==> config.mk <==
export PLATFORM = ihp-sg13g2
export DESIGN_NAME = ex_operand_stage
export DESIGN_NICKNAME = d
export VERILOG_FILES = /design/src/rtl/ex_operand_stage.sv
export SDC_FILE = /design/constraint.sdc
export NUM_CORES = 1
export LEC_CHECK = 0
export BUFFER_PORTS_ARGS = -buffer_cell sg13g2_buf_2
export CAP_MARGIN = 15
export CORE_MARGIN = 18
export CORE_UTILIZATION = 56
export CTS_CLUSTER_DIAMETER = 30
export DETAILED_ROUTE_END_ITERATION = 6
export HOLD_SLACK_MARGIN = 0.05
export PLACE_DENSITY_LB_ADDON = 0.12
export SYNTH_ARGS = -nofsm -noshare
export SYNTH_HDL_FRONTEND = slang
export SYNTH_SLANG_ARGS = --single-unit
==> constraint.sdc <==
create_clock -name clk_i -period 3.1 [get_ports clk_i]
set_input_delay 0 -clock clk_i [delete_from_list [all_inputs] [get_ports clk_i]]
set_output_delay 0 -clock clk_i [all_outputs]
set_load 0.005 [all_outputs]
==> src/rtl/ex_operand_stage.sv <==
// rtl/ex_operand_stage.sv - RV32I decode and operand-select stage feeding alu_unit
module ex_operand_stage #(
    parameter int                    DATA_WIDTH = 32,
    parameter logic [DATA_WIDTH-1:0] RESET_PC   = '0
) (
    input  logic                  clk_i,
    input  logic                  rst_i,
    input  logic                  valid_i,
    output logic                  ready_o,
    input  logic [31:0]           instr_i,
    input  logic [DATA_WIDTH-1:0] pc_i,
    input  logic [DATA_WIDTH-1:0] rs1_data_i,
    input  logic [DATA_WIDTH-1:0] rs2_data_i,
    input  logic                  flush_i,
    output logic                  valid_o,
    input  logic                  ready_i,
    output logic [5:0]            alu_op_o,
    output logic [DATA_WIDTH-1:0] a_o,
    output logic [DATA_WIDTH-1:0] b_o,
    output logic [4:0]            rd_o,
    output logic                  rd_we_o,
    output logic [DATA_WIDTH-1:0] pc_o,
    output logic                  illegal_o
);

    // ALU operation codes shared with alu_unit
    localparam logic [5:0] OP_ALU_ADD  = 6'd0;
    localparam logic [5:0] OP_ALU_SUB  = 6'd1;
    localparam logic [5:0] OP_ALU_SLL  = 6'd2;
    localparam logic [5:0] OP_ALU_SLT  = 6'd3;
    localparam logic [5:0] OP_ALU_SLTU = 6'd4;
    localparam logic [5:0] OP_ALU_XOR  = 6'd5;
    localparam logic [5:0] OP_ALU_SRL  = 6'd6;
    localparam logic [5:0] OP_ALU_SRA  = 6'd7;
    localparam logic [5:0] OP_ALU_OR   = 6'd8;
    localparam logic [5:0] OP_ALU_AND  = 6'd9;

    // RV32I major opcodes
    localparam logic [6:0] OPC_OP     = 7'b0110011;
    localparam logic [6:0] OPC_OP_IMM = 7'b0010011;
    localparam logic [6:0] OPC_LUI    = 7'b0110111;
    localparam logic [6:0] OPC_AUIPC  = 7'b0010111;
    localparam logic [6:0] OPC_LOAD   = 7'b0000011;
    localparam logic [6:0] OPC_STORE  = 7'b0100011;
    localparam logic [6:0] OPC_JAL    = 7'b1101111;
    localparam logic [6:0] OPC_JALR   = 7'b1100111;
    localparam logic [6:0] OPC_BRANCH = 7'b1100011;

    localparam logic [6:0] F7_BASE = 7'b0000000;
    localparam logic [6:0] F7_ALT  = 7'b0100000;

    // Maps funct3 (plus the SUB/SRA alternate bit) onto an ALU operation
    function automatic logic [5:0] f3_to_op(input logic [2:0] f3, input logic alt);
        logic [5:0] op;
        case (f3)
            3'b000:  op = alt ? OP_ALU_SUB : OP_ALU_ADD;
            3'b001:  op = OP_ALU_SLL;
            3'b010:  op = OP_ALU_SLT;
            3'b011:  op = OP_ALU_SLTU;
            3'b100:  op = OP_ALU_XOR;
            3'b101:  op = alt ? OP_ALU_SRA : OP_ALU_SRL;
            3'b110:  op = OP_ALU_OR;
            default: op = OP_ALU_AND;
        endcase
        return op;
    endfunction

    logic [6:0]            opcode;
    logic [2:0]            funct3;
    logic [6:0]            funct7;
    logic [4:0]            rd_idx;
    logic [DATA_WIDTH-1:0] imm_i;
    logic [DATA_WIDTH-1:0] imm_s;
    logic [DATA_WIDTH-1:0] imm_u;
    logic [DATA_WIDTH-1:0] shamt;

    assign opcode = instr_i[6:0];
    assign funct3 = instr_i[14:12];
    assign funct7 = instr_i[31:25];
    assign rd_idx = instr_i[11:7];

    // I and S immediates sign-extend from bit 31; U-imm and shift amounts do not
    assign imm_i = DATA_WIDTH'($signed(instr_i[31:20]));
    assign imm_s = DATA_WIDTH'($signed({instr_i[31:25], instr_i[11:7]}));
    assign imm_u = DATA_WIDTH'({instr_i[31:12], 12'b0});
    assign shamt = DATA_WIDTH'(instr_i[24:20]);

    logic [5:0]            dec_op;
    logic [DATA_WIDTH-1:0] dec_a;
    logic [DATA_WIDTH-1:0] dec_b;
    logic                  dec_ill;
    logic                  dec_writes;
    logic                  dec_rd_we;

    // Decode the offered instruction; illegal encodings leave op=ADD, a=b=0
    always_comb begin
        dec_op     = OP_ALU_ADD;
        dec_a      = '0;
        dec_b      = '0;
        dec_ill    = 1'b0;
        dec_writes = 1'b1;
        case (opcode)
            OPC_OP: begin
                if (funct7 == F7_BASE ||
                    (funct7 == F7_ALT && (funct3 == 3'b000 || funct3 == 3'b101))) begin
                    dec_a  = rs1_data_i;
                    dec_b  = rs2_data_i;
                    dec_op = f3_to_op(funct3, funct7[5]);
                end else begin
                    dec_ill = 1'b1;
                end
            end
            OPC_OP_IMM: begin
                if (funct3 == 3'b001 || funct3 == 3'b101) begin
                    // Shift-immediates: upper bits must be a valid funct7
                    if (funct7 == F7_BASE || (funct3 == 3'b101 && funct7 == F7_ALT)) begin
                        dec_a  = rs1_data_i;
                        dec_b  = shamt;
                        dec_op = f3_to_op(funct3, funct7[5]);
                    end else begin
                        dec_ill = 1'b1;
                    end
                end else begin
                    // Upper bits are immediate here, so no SUB alternate
                    dec_a  = rs1_data_i;
                    dec_b  = imm_i;
                    dec_op = f3_to_op(funct3, 1'b0);
                end
            end
            OPC_LUI: begin
                dec_b = imm_u;
            end
            OPC_AUIPC: begin
                dec_a = pc_i;
                dec_b = imm_u;
            end
            OPC_LOAD: begin
                dec_a = rs1_data_i;
                dec_b = imm_i;
            end
            OPC_STORE: begin
                dec_a      = rs1_data_i;
                dec_b      = imm_s;
                dec_writes = 1'b0;
            end
            OPC_JAL, OPC_JALR: begin
                // Link value pc+4 is produced by the ALU
                dec_a = pc_i;
                dec_b = DATA_WIDTH'(32'd4);
            end
            OPC_BRANCH: begin
                dec_a      = rs1_data_i;
                dec_b      = rs2_data_i;
                dec_op     = OP_ALU_SUB;
                dec_writes = 1'b0;
            end
            default: begin
                dec_ill = 1'b1;
            end
        endcase
        dec_rd_we = dec_writes && !dec_ill && (rd_idx != 5'd0);
    end

    logic                  valid_q;
    logic [5:0]            op_q;
    logic [DATA_WIDTH-1:0] a_q;
    logic [DATA_WIDTH-1:0] b_q;
    logic [4:0]            rd_q;
    logic                  rd_we_q;
    logic [DATA_WIDTH-1:0] pc_q;
    logic                  ill_q;

    // Single-entry pipeline register can take a new entry whenever it is empty or draining
    assign ready_o = !valid_q || ready_i;

    // Pipeline register: reset, flush, load on transfer, or drain when consumed
    always_ff @(posedge clk_i) begin
        if (rst_i) begin
            valid_q <= 1'b0;
            op_q    <= OP_ALU_ADD;
            a_q     <= '0;
            b_q     <= '0;
            rd_q    <= 5'd0;
            rd_we_q <= 1'b0;
            pc_q    <= RESET_PC;
            ill_q   <= 1'b0;
        end else if (flush_i) begin
            valid_q <= 1'b0;
            rd_we_q <= 1'b0;
        end else if (valid_i && ready_o) begin
            valid_q <= 1'b1;
            op_q    <= dec_op;
            a_q     <= dec_a;
            b_q     <= dec_b;
            rd_q    <= rd_idx;
            rd_we_q <= dec_rd_we;
            pc_q    <= pc_i;
            ill_q   <= dec_ill;
        end else if (ready_i) begin
            valid_q <= 1'b0;
        end
    end

    assign valid_o   = valid_q;
    assign alu_op_o  = op_q;
    assign a_o       = a_q;
    assign b_o       = b_q;
    assign rd_o      = rd_q;
    assign rd_we_o   = rd_we_q;
    assign pc_o      = pc_q;
    assign illegal_o = ill_q;

endmodule

==> ihp-sg13g2_excerpts/config.mk <==
# Some lines of ihp-sg13g2/config.mk
# A value set with ?= is a default, which the design's own settings replace.
export DONT_USE_CELLS += \
sg13g2_lgcp_1 \
sg13g2_sighold \
sg13g2_slgcp_1 \
sg13g2_dfrbp_2
export IO_PLACER_V ?= Metal2
export IO_PLACER_H ?= Metal3
export CORE_MARGIN ?= 17.5
export PLACE_DENSITY ?= 0.65
export MIN_ROUTING_LAYER    ?= Metal2
export MAX_ROUTING_LAYER    ?= Metal5
==> ihp-sg13g2_excerpts/tech.lef <==
# Some lines of ihp-sg13g2/lef/sg13g2_tech.lef
LAYER Metal1
  TYPE ROUTING ;
  DIRECTION HORIZONTAL ;
  PITCH 0.42 ;
  WIDTH 0.16 ;
END Metal1
LAYER Metal2
  TYPE ROUTING ;
  DIRECTION VERTICAL ;
  PITCH 0.48 ;
  WIDTH 0.20 ;
END Metal2
LAYER Metal3
  TYPE ROUTING ;
  DIRECTION HORIZONTAL ;
  PITCH 0.42 ;
  WIDTH 0.20 ;
END Metal3
LAYER Metal4
  TYPE ROUTING ;
  DIRECTION VERTICAL ;
  PITCH 0.48 ;
  WIDTH 0.20 ;
END Metal4
LAYER Metal5
  TYPE ROUTING ;
  DIRECTION HORIZONTAL ;
  PITCH 0.42 ;
  WIDTH 0.20 ;
END Metal5
# Some lines of ihp-sg13g2/lef/sg13g2_stdcell.lef
SITE CoreSite
  CLASS CORE ;
  SIZE 0.48 BY 3.78 ;
END CoreSite
==> ihp-sg13g2_excerpts/setRC.tcl <==
# Some lines of ihp-sg13g2/setRC.tcl
# Resistance in kohm and capacitance in pF, per um of wire. Final timing uses extracted values instead.
set_layer_rc -layer Metal2 -resistance 2.53519E-03 -capacitance 1.69121E-04
set_layer_rc -layer Metal3 -resistance 1.54329E-03 -capacitance 1.82832E-04
set_layer_rc -layer Metal4 -resistance 6.31424E-04 -capacitance 1.66454E-04
set_layer_rc -layer Metal5 -resistance 6.84051E-04 -capacitance 8.57431E-05
set_wire_rc -signal -resistance 2.07259E-03 -capacitance 1.73072E-04
set_wire_rc -clock -resistance 2.48603E-03 -capacitance 1.44812E-04
==> ihp-sg13g2_excerpts/cells.lib <==
/* Parts of the Liberty data used for synthesis and timing (excerpt, values as in the source).
   Cells: for some kinds of gate, the type with the most total area after synthesis. Some cells of
   the worst setup path after synthesis are included. Some of that path's arcs have their delay
   table, in full. Further tables are examples, with their first few index points only. Other cells,
   attributes and tables are omitted. */
/* ihp-sg13g2/lib/sg13g2_stdcell_typ_1p20V_25C.lib */
library (sg13g2_stdcell_typ_1p20V_25C) {
  delay_model : table_lookup;
  capacitive_load_unit (1,pf);
  leakage_power_unit : "1pW";
  time_unit : "1ns";
  voltage_unit : "1V";
  nom_temperature : 25;
  nom_voltage : 1.2;
  operating_conditions (sg13g2_stdcell_typ_1p20V_25C) {
    process : 1;
    temperature : 25;
    voltage : 1.2;
  }
  lu_table_template (TIMING_DELAY_7x7ds1) {
    variable_1 : input_net_transition;
    variable_2 : total_output_net_capacitance;
  }
  power_lut_template (passive_POWER_7x1ds1) {
    variable_1 : input_transition_time;
  }
  cell (sg13g2_a21oi_1) {
    area : 9.072;
    cell_leakage_power : 114.477;
    pin (Y) {
      direction : "output";
      function : "!((A1*A2)+B1)";
      max_capacitance : 0.3;
    }
    pin (A1) {
      direction : "input";
      capacitance : 0.00301392;
      rise_capacitance : 0.00298592;
      fall_capacitance : 0.00304192;
    }
    pin (A2) {
      direction : "input";
      capacitance : 0.00304949;
      rise_capacitance : 0.00309582;
      fall_capacitance : 0.00300316;
    }
    pin (B1) {
      direction : "input";
      capacitance : 0.00287829;
      rise_capacitance : 0.0029488;
      fall_capacitance : 0.00280779;
    }
  }
  cell (sg13g2_dfrbpq_1) {
    area : 48.9888;
    cell_leakage_power : 510.516;
    pin (Q) {
      direction : "output";
      function : "IQ";
      max_capacitance : 0.3;
    }
    pin (CLK) {
      direction : "input";
      capacitance : 0.00276968;
      rise_capacitance : 0.00296935;
      fall_capacitance : 0.00253673;
      internal_power () {
        rise_power (passive_POWER_7x1ds1) {
          index_1 ("0.0186, 0.0966, 0.174");
          values ( \
            "0.0110468, 0.0106605, 0.0106869" \
          );
        }
      }
    }
    pin (D) {
      direction : "input";
      capacitance : 0.00141962;
      rise_capacitance : 0.00140953;
      fall_capacitance : 0.00142972;
    }
    pin (RESET_B) {
      direction : "input";
      capacitance : 0.00508666;
      rise_capacitance : 0.00509659;
      fall_capacitance : 0.00507838;
    }
    ff (IQ,IQN) {
      clear : "RESET_B'";
      clocked_on : "CLK";
      next_state : "D";
    }
  }
  cell (sg13g2_inv_1) {
    area : 5.4432;
    pin (Y) {
      direction : "output";
      function : "!(A)";
      max_capacitance : 0.3;
      timing () {
        related_pin : "A";
        timing_sense : negative_unate;
        timing_type : combinational;
        cell_fall (TIMING_DELAY_7x7ds1) {
          index_1 ("0.0186, 0.0966, 0.174, 0.3294, 0.6408, 1.263, 2.5074");
          index_2 ("0.001, 0.0234, 0.039, 0.0648, 0.108, 0.18, 0.3");
          values ( \
            "0.0198838, 0.0721482, 0.106608, 0.163526, 0.258838, 0.417664, 0.68239", \
            "0.0396842, 0.11785, 0.155482, 0.21366, 0.309006, 0.467732, 0.732414", \
            "0.0504068, 0.151895, 0.196172, 0.259858, 0.357974, 0.517016, 0.781368", \
            "0.0639681, 0.20284, 0.259958, 0.33725, 0.447722, 0.613551, 0.87889", \
            "0.0825663, 0.278092, 0.355484, 0.457674, 0.59548, 0.788178, 1.07181", \
            "0.10692, 0.382434, 0.493138, 0.633677, 0.820791, 1.06594, 1.40599", \
            "0.138582, 0.518518, 0.678865, 0.883179, 1.1421, 1.4823, 1.92415" \
          );
        }
      }
    }
    pin (A) {
      direction : "input";
      capacitance : 0.00286745;
      rise_capacitance : 0.0029192;
      fall_capacitance : 0.00281571;
    }
  }
  cell (sg13g2_nand2_1) {
    area : 7.2576;
    cell_leakage_power : 81.2456;
    pin (Y) {
      direction : "output";
      function : "!(A*B)";
      max_capacitance : 0.3;
      timing () {
        related_pin : "B";
        timing_sense : negative_unate;
        timing_type : combinational;
        cell_fall (TIMING_DELAY_7x7ds1) {
          index_1 ("0.0186, 0.0966, 0.174, 0.3294, 0.6408, 1.263, 2.5074");
          index_2 ("0.001, 0.0234, 0.039, 0.0648, 0.108, 0.18, 0.3");
          values ( \
            "0.0350609, 0.128175, 0.191859, 0.297118, 0.473446, 0.766725, 1.25585", \
            "0.0596944, 0.16506, 0.229528, 0.335047, 0.5114, 0.805367, 1.2942", \
            "0.0739712, 0.196359, 0.264002, 0.370969, 0.547623, 0.84148, 1.33094", \
            "0.0923331, 0.247586, 0.323694, 0.43819, 0.618674, 0.913244, 1.40263", \
            "0.116725, 0.327295, 0.421046, 0.55329, 0.750662, 1.05624, 1.54838", \
            "0.151386, 0.445147, 0.56843, 0.735453, 0.970356, 1.31214, 1.83084", \
            "0.202186, 0.606791, 0.781096, 1.00635, 1.30755, 1.72415, 2.31785" \
          );
        }
      }
    }
    pin (A) {
      direction : "input";
      capacitance : 0.00288593;
      rise_capacitance : 0.00292764;
      fall_capacitance : 0.00284422;
    }
    pin (B) {
      direction : "input";
      capacitance : 0.00297812;
      rise_capacitance : 0.00309603;
      fall_capacitance : 0.0028602;
    }
  }
  cell (sg13g2_o21ai_1) {
    area : 9.072;
    cell_leakage_power : 126.64;
    pin (Y) {
      direction : "output";
      function : "!((A1+A2)*B1)";
      max_capacitance : 0.3;
    }
    pin (A1) {
      direction : "input";
      capacitance : 0.00337155;
      rise_capacitance : 0.00346418;
      fall_capacitance : 0.00327892;
    }
    pin (A2) {
      direction : "input";
      capacitance : 0.0033406;
      rise_capacitance : 0.00352754;
      fall_capacitance : 0.00315366;
    }
    pin (B1) {
      direction : "input";
      capacitance : 0.00320963;
      rise_capacitance : 0.00329962;
      fall_capacitance : 0.00311964;
    }
  }
}
# The excerpt's cells in the synthesized netlist
[synth_cells_by_type] cell_type="dfrbpq_1" n=108 total_area_um2=5290.8
[synth_cells_by_type] cell_type="a21oi_1" n=115 total_area_um2=1043.3
[synth_cells_by_type] cell_type="o21ai_1" n=106 total_area_um2=961.6
[synth_cells_by_type] cell_type="nand2_1" n=85 total_area_um2=616.9
[synth_cells_by_type] cell_type="inv_1" n=70 total_area_um2=381.0
[synth_cells_by_type] cell_type="types not in the excerpt (29)" n=273 total_area_um2=3202.4
[synth_cells_by_type] cell_type="total" n=757 total_area_um2=11496.0

# Cell delays on the worst setup path before layout
# No wires, ideal clock.
[synth_launch] path_type="reg2reg" launch_clk_at_ns=0.0000
[synth_path_arcs] cell_type="dfrbpq_1" arc="CLK -> Q" edge_in_out="rise -> rise" input_slew_ns=0.0000 load_cap_pF=0.0073 arc_delay_ns=0.1656 t_out_ns=0.1656
[synth_path_arcs] cell_type="nor2b_1" arc="B_N -> Y" edge_in_out="rise -> rise" input_slew_ns=0.0413 load_cap_pF=0.0089 arc_delay_ns=0.1279 t_out_ns=0.2936
[synth_path_arcs] cell_type="inv_1" arc="A -> Y" edge_in_out="rise -> fall" input_slew_ns=0.0913 load_cap_pF=0.0107 arc_delay_ns=0.0715 t_out_ns=0.3651
[synth_path_arcs] cell_type="nand3b_1" arc="B -> Y" edge_in_out="fall -> rise" input_slew_ns=0.0518 load_cap_pF=0.0039 arc_delay_ns=0.0501 t_out_ns=0.4152
[synth_path_arcs] cell_type="buf_4" arc="A -> X" edge_in_out="rise -> rise" input_slew_ns=0.0401 load_cap_pF=0.0249 arc_delay_ns=0.1019 t_out_ns=0.5171
[synth_path_arcs] cell_type="buf_2" arc="A -> X" edge_in_out="rise -> rise" input_slew_ns=0.0425 load_cap_pF=0.0282 arc_delay_ns=0.1094 t_out_ns=0.6265
[synth_path_arcs] cell_type="buf_2" arc="A -> X" edge_in_out="rise -> rise" input_slew_ns=0.0684 load_cap_pF=0.0310 arc_delay_ns=0.1263 t_out_ns=0.7528
[synth_path_arcs] cell_type="nand2_1" arc="B -> Y" edge_in_out="rise -> fall" input_slew_ns=0.0742 load_cap_pF=0.0030 arc_delay_ns=0.0617 t_out_ns=0.8146
[synth_path_arcs] cell_type="a21oi_1" arc="A2 -> Y" edge_in_out="fall -> rise" input_slew_ns=0.0358 load_cap_pF=0.0014 arc_delay_ns=0.0636 t_out_ns=0.8781
[synth_capture] arrival_time_ns=0.8781 required_time_ns=2.9738 slack_ns=2.0957

==> metrics list <==
- WL/cell: 28.6 µm
- Synthesized instance count: 757
* Hold-critical path depth: 4
- The worst pin sits at a relative slew slack of 76.4%.
- Clock skew on the completed layout was measured at 0.00770 ns.
- Top cells by area in the synthesized netlist: dfrbpq_1, a21oi_1, o21ai_1, a221oi_1, nand2_1
* CTS tree: done
* Count of TritonRoute iterations in the first routing pass: 5
* Accumulated negative setup slack: 0 ns
- The number of antenna diodes in the final layout is 0.
- Family of cells with the greatest summed delay on the critical path: buffers and inverters
- WP data required: 3.28 ns
- Global-route wire length before repair: 55,800 µm
- The flow ran to the end, but the final reports show violations.
* Residual DRC count: 0
- In this run the deepest clock path goes through 2 buffers.
* Count of vias placed by the detailed router: 7,866
* HPWL reported at the end of detailed placement: 24,400 µm
- For the worst flop-to-flop path, the logic depth is 10.
- Based on the critical path, the design can be clocked at up to 458 MHz.
* P&R area growth vs syn: 51.5%
- After global routing the overflow that remains totals 0.
* Wire length after detailed routing: 37,100 µm
- Clock-pin slew was measured on the worst setup and hold paths at 0.03 ns.
- Nature of the critical path endpoint: flip-flop
- Cell taking the most area after synthesis: dfrbpq_1
- Class of the most critical setup path: in -> reg
* Count of antenna-violating nets left after detailed routing: 0
* Number of top-level design ports: 244
- Most common library cells after synthesis: a21oi_1, dfrbpq_1, o21ai_1
- Static leakage: 330 nW
- For this run, the register share of the synthesized area comes to 46.0%.
- The flow inserted 0 tap cells.
- Synthesis Warnings: 1
- Worst-Skew Late Latency: 0.30 ns
* Slew at the pin with the worst max-slew slack: 0.592 ns
- The number of different library cells used by synthesis comes to 34.
- The number of antenna violations at the first check in global routing was 0.
* Total routing usage reported by global routing: 15.3%
* Failing checks: max-fanout violations
- Setup violations remaining at the end of the flow were counted as 0.
- In the final design database the tool counted 1,427 nets.
- The number of max-fanout violations in the final report was 1.
- Final hold analysis gives a worst-case slack of 0.0593 ns.
- Final worst path period share: 70.5%
- In this run, synthesis produced a sequential element count of 108.
- In the synthesized netlist the dominant register cell turns out to be dfrbpq_1.
* Starting utilization of the core area: 57.5%
- Area taken by multi-input logic gates: 4740 µm²
* Peak VDD IR: 1.94 mV
- Cell with the most instances on the worst path: buf_1
- Proportion of layout cells with a drive suffix above 1: 20.4%
- The worst setup path is launched from a primary input.
- A synthesized cell averages 15.2 µm².
- The via count of the first global-routing pass was 7,795.
- Setup repair after global routing missed its margin: no
* Worst path slowest cell: dlygate4sd3_1
- Counting the buffers created by CTS gives 17.
- After floorplanning, the core was sized to cover 20,000 µm².
* Arrival @ worst endpoint: 2.36 ns
- After synthesis the cells add up to 11,500 µm².
* Class of the tightest hold or removal check: in -> reg
- Count of pins over their slew limit: 0
* # rows: 37
* Cell-by-cell trace of the critical path: dlygate4sd3_1 -> buf_2 -> buf_1 -> nor2b_1 -> and2_1 -> a21oi_1 -> buf_1 -> buf_1 -> buf_1 -> nor4_1 -> a221oi_1 -> dlygate4sd3_1
- Placed instance area: 14,100 µm²
- In this run, the number of DRC markers left after iteration 0 of detailed routing was 614.
* Power Total: 3.65 mW
- After routing the design area is 17,400 µm².
- The worst path needs 2.18 ns of the cycle, external delays included.
- The largest single stage delay on the critical path is 0.43 ns.
- Clock tree sinks: 108
- Sequential Area: 5290 µm²
- Clock H-tree levels: 4
- Ratio of total power to cell area: 210 nW/µm²
- Maximum fanout encountered on the critical timing path: 8
* Library cell with the highest instance count after synthesis: a21oi_1
- Number of buffers and inverters on the critical path: 7
- Die outline width: 179 µm
* Fillcell total: 638
* Max-cap violations: 0
* Number of failing hold endpoints at the final stage: 0
- Entering global routing, the biggest net connects 17 pins.
- The cell sitting at the root of the clock tree is a buf_8.
- Area share of the leading cell type in the synthesized netlist: 46.0%
- In this run the number of cells on the critical path is 12.
- Full die area: 32,100 µm²
- The count of buffers added on input and output ports is 241.
- Routability congestion estimate from global placement: 0.574
- Die Y: 179 µm
* Vias per Instance: 6.07
==> tightest hold or removal path: cells and delay by family <==
family                 cells  cell delay (ns)
buffers and inverters      1             0.07
multiplexers               1             0.11
AND/OR/NAND/NOR            2             0.14
==> metal layers <==
layer / vias to the layer above / wire [µm] / track usage (%)
Metal5: - / 34 / 0
Metal4: 12 / 3160 / 1.78
Metal3: 465 / 15000 / 21.1
Metal2: 3681 / 18900 / 40.7
Metal1: 3708 / - / -
==> power by group <==
part	total [mW]	internal (mW)	switching, mW
sequential	2.00	1.97	0.0265
combinational	0.455	0.243	0.213
clock	1.20	0.776	0.423
total	3.65	2.99	0.662
==> placed cells by master, fill, tap and decap left out, drive strengths merged, types with 13 or more instances in the layout <==
master         n
a21oi        117
a221oi        58
and2          13
buf          356
dfrbpq       108
dlygate4sd3  156
inv           74
nand2         86
nor2          38
nor4          36
o21ai        106
tiehi        108
==> layout make-up <==
class | instances | area share [%]
clock inverter | 4 | 0.125
clock buffer | 17 | 4.30
inverter | 70 | 2.19
multi-input combinational | 492 | 27.2
timing repair buffer | 495 | 31.3
sequential | 108 | 30.4
tie | 110 | 4.58
==> path summary, 6_finish.rpt <==
| kind | from | end | slack, ns |
|---|---|---|---|
| setup / recovery | instr_i[13] | a_o[18]$_SDFFE_PP0P_ | 0.92 |
| hold reg to reg | rd_o[1]$_SDFFE_PP0P_ | rd_o[1]$_SDFFE_PP0P_ | 0.30 |
| setup reg to reg | valid_o$_SDFFE_PP0P_ | a_o[18]$_SDFFE_PP0P_ | 0.92 |
| hold / removal | flush_i | rd_we_o$_SDFFE_PP0P_ | 0.06 |
==> registers in the layout (all words and copies together) (netlist names) <==
register,count
rd_o,5
rd_we_o,1
pc_o,32
a_o,32
b_o,32
illegal_o,1
alu_op_o,4
valid_o,1
==> cell families after synthesis <==
kind of cell / share of synthesized area (%)
compound gates: 25.0
xor+xnor: 0.126
buf+inv: 12.7
flops: 46.0
mux: 0.158
other cells: 0.126
simple gates: 15.9
==> through the flow <==
| stage | util (%) | std cells | setup slack, ns |
|---|---|---|---|
| CTS | 87.1 | 1296 | 1.03 |
| floorplan | - | 865 | 2.10 |
| global route | 87.1 | 1296 | 0.811 |
| global placement | 70.5 | 1119 | 1.49 |
| finish | 87.1 | 1296 | 0.916 |
| detailed placement | 70.5 | 1119 | 1.38 |
==> timing repair <==
action | in CTS | in global routing
hold buffers | 156 | 0
hold endpoints to repair | 106 | 0
setup buffers | 0 | 0
resized for setup | 0 | 0
Note: power is estimated with default switching activity, not from simulation.
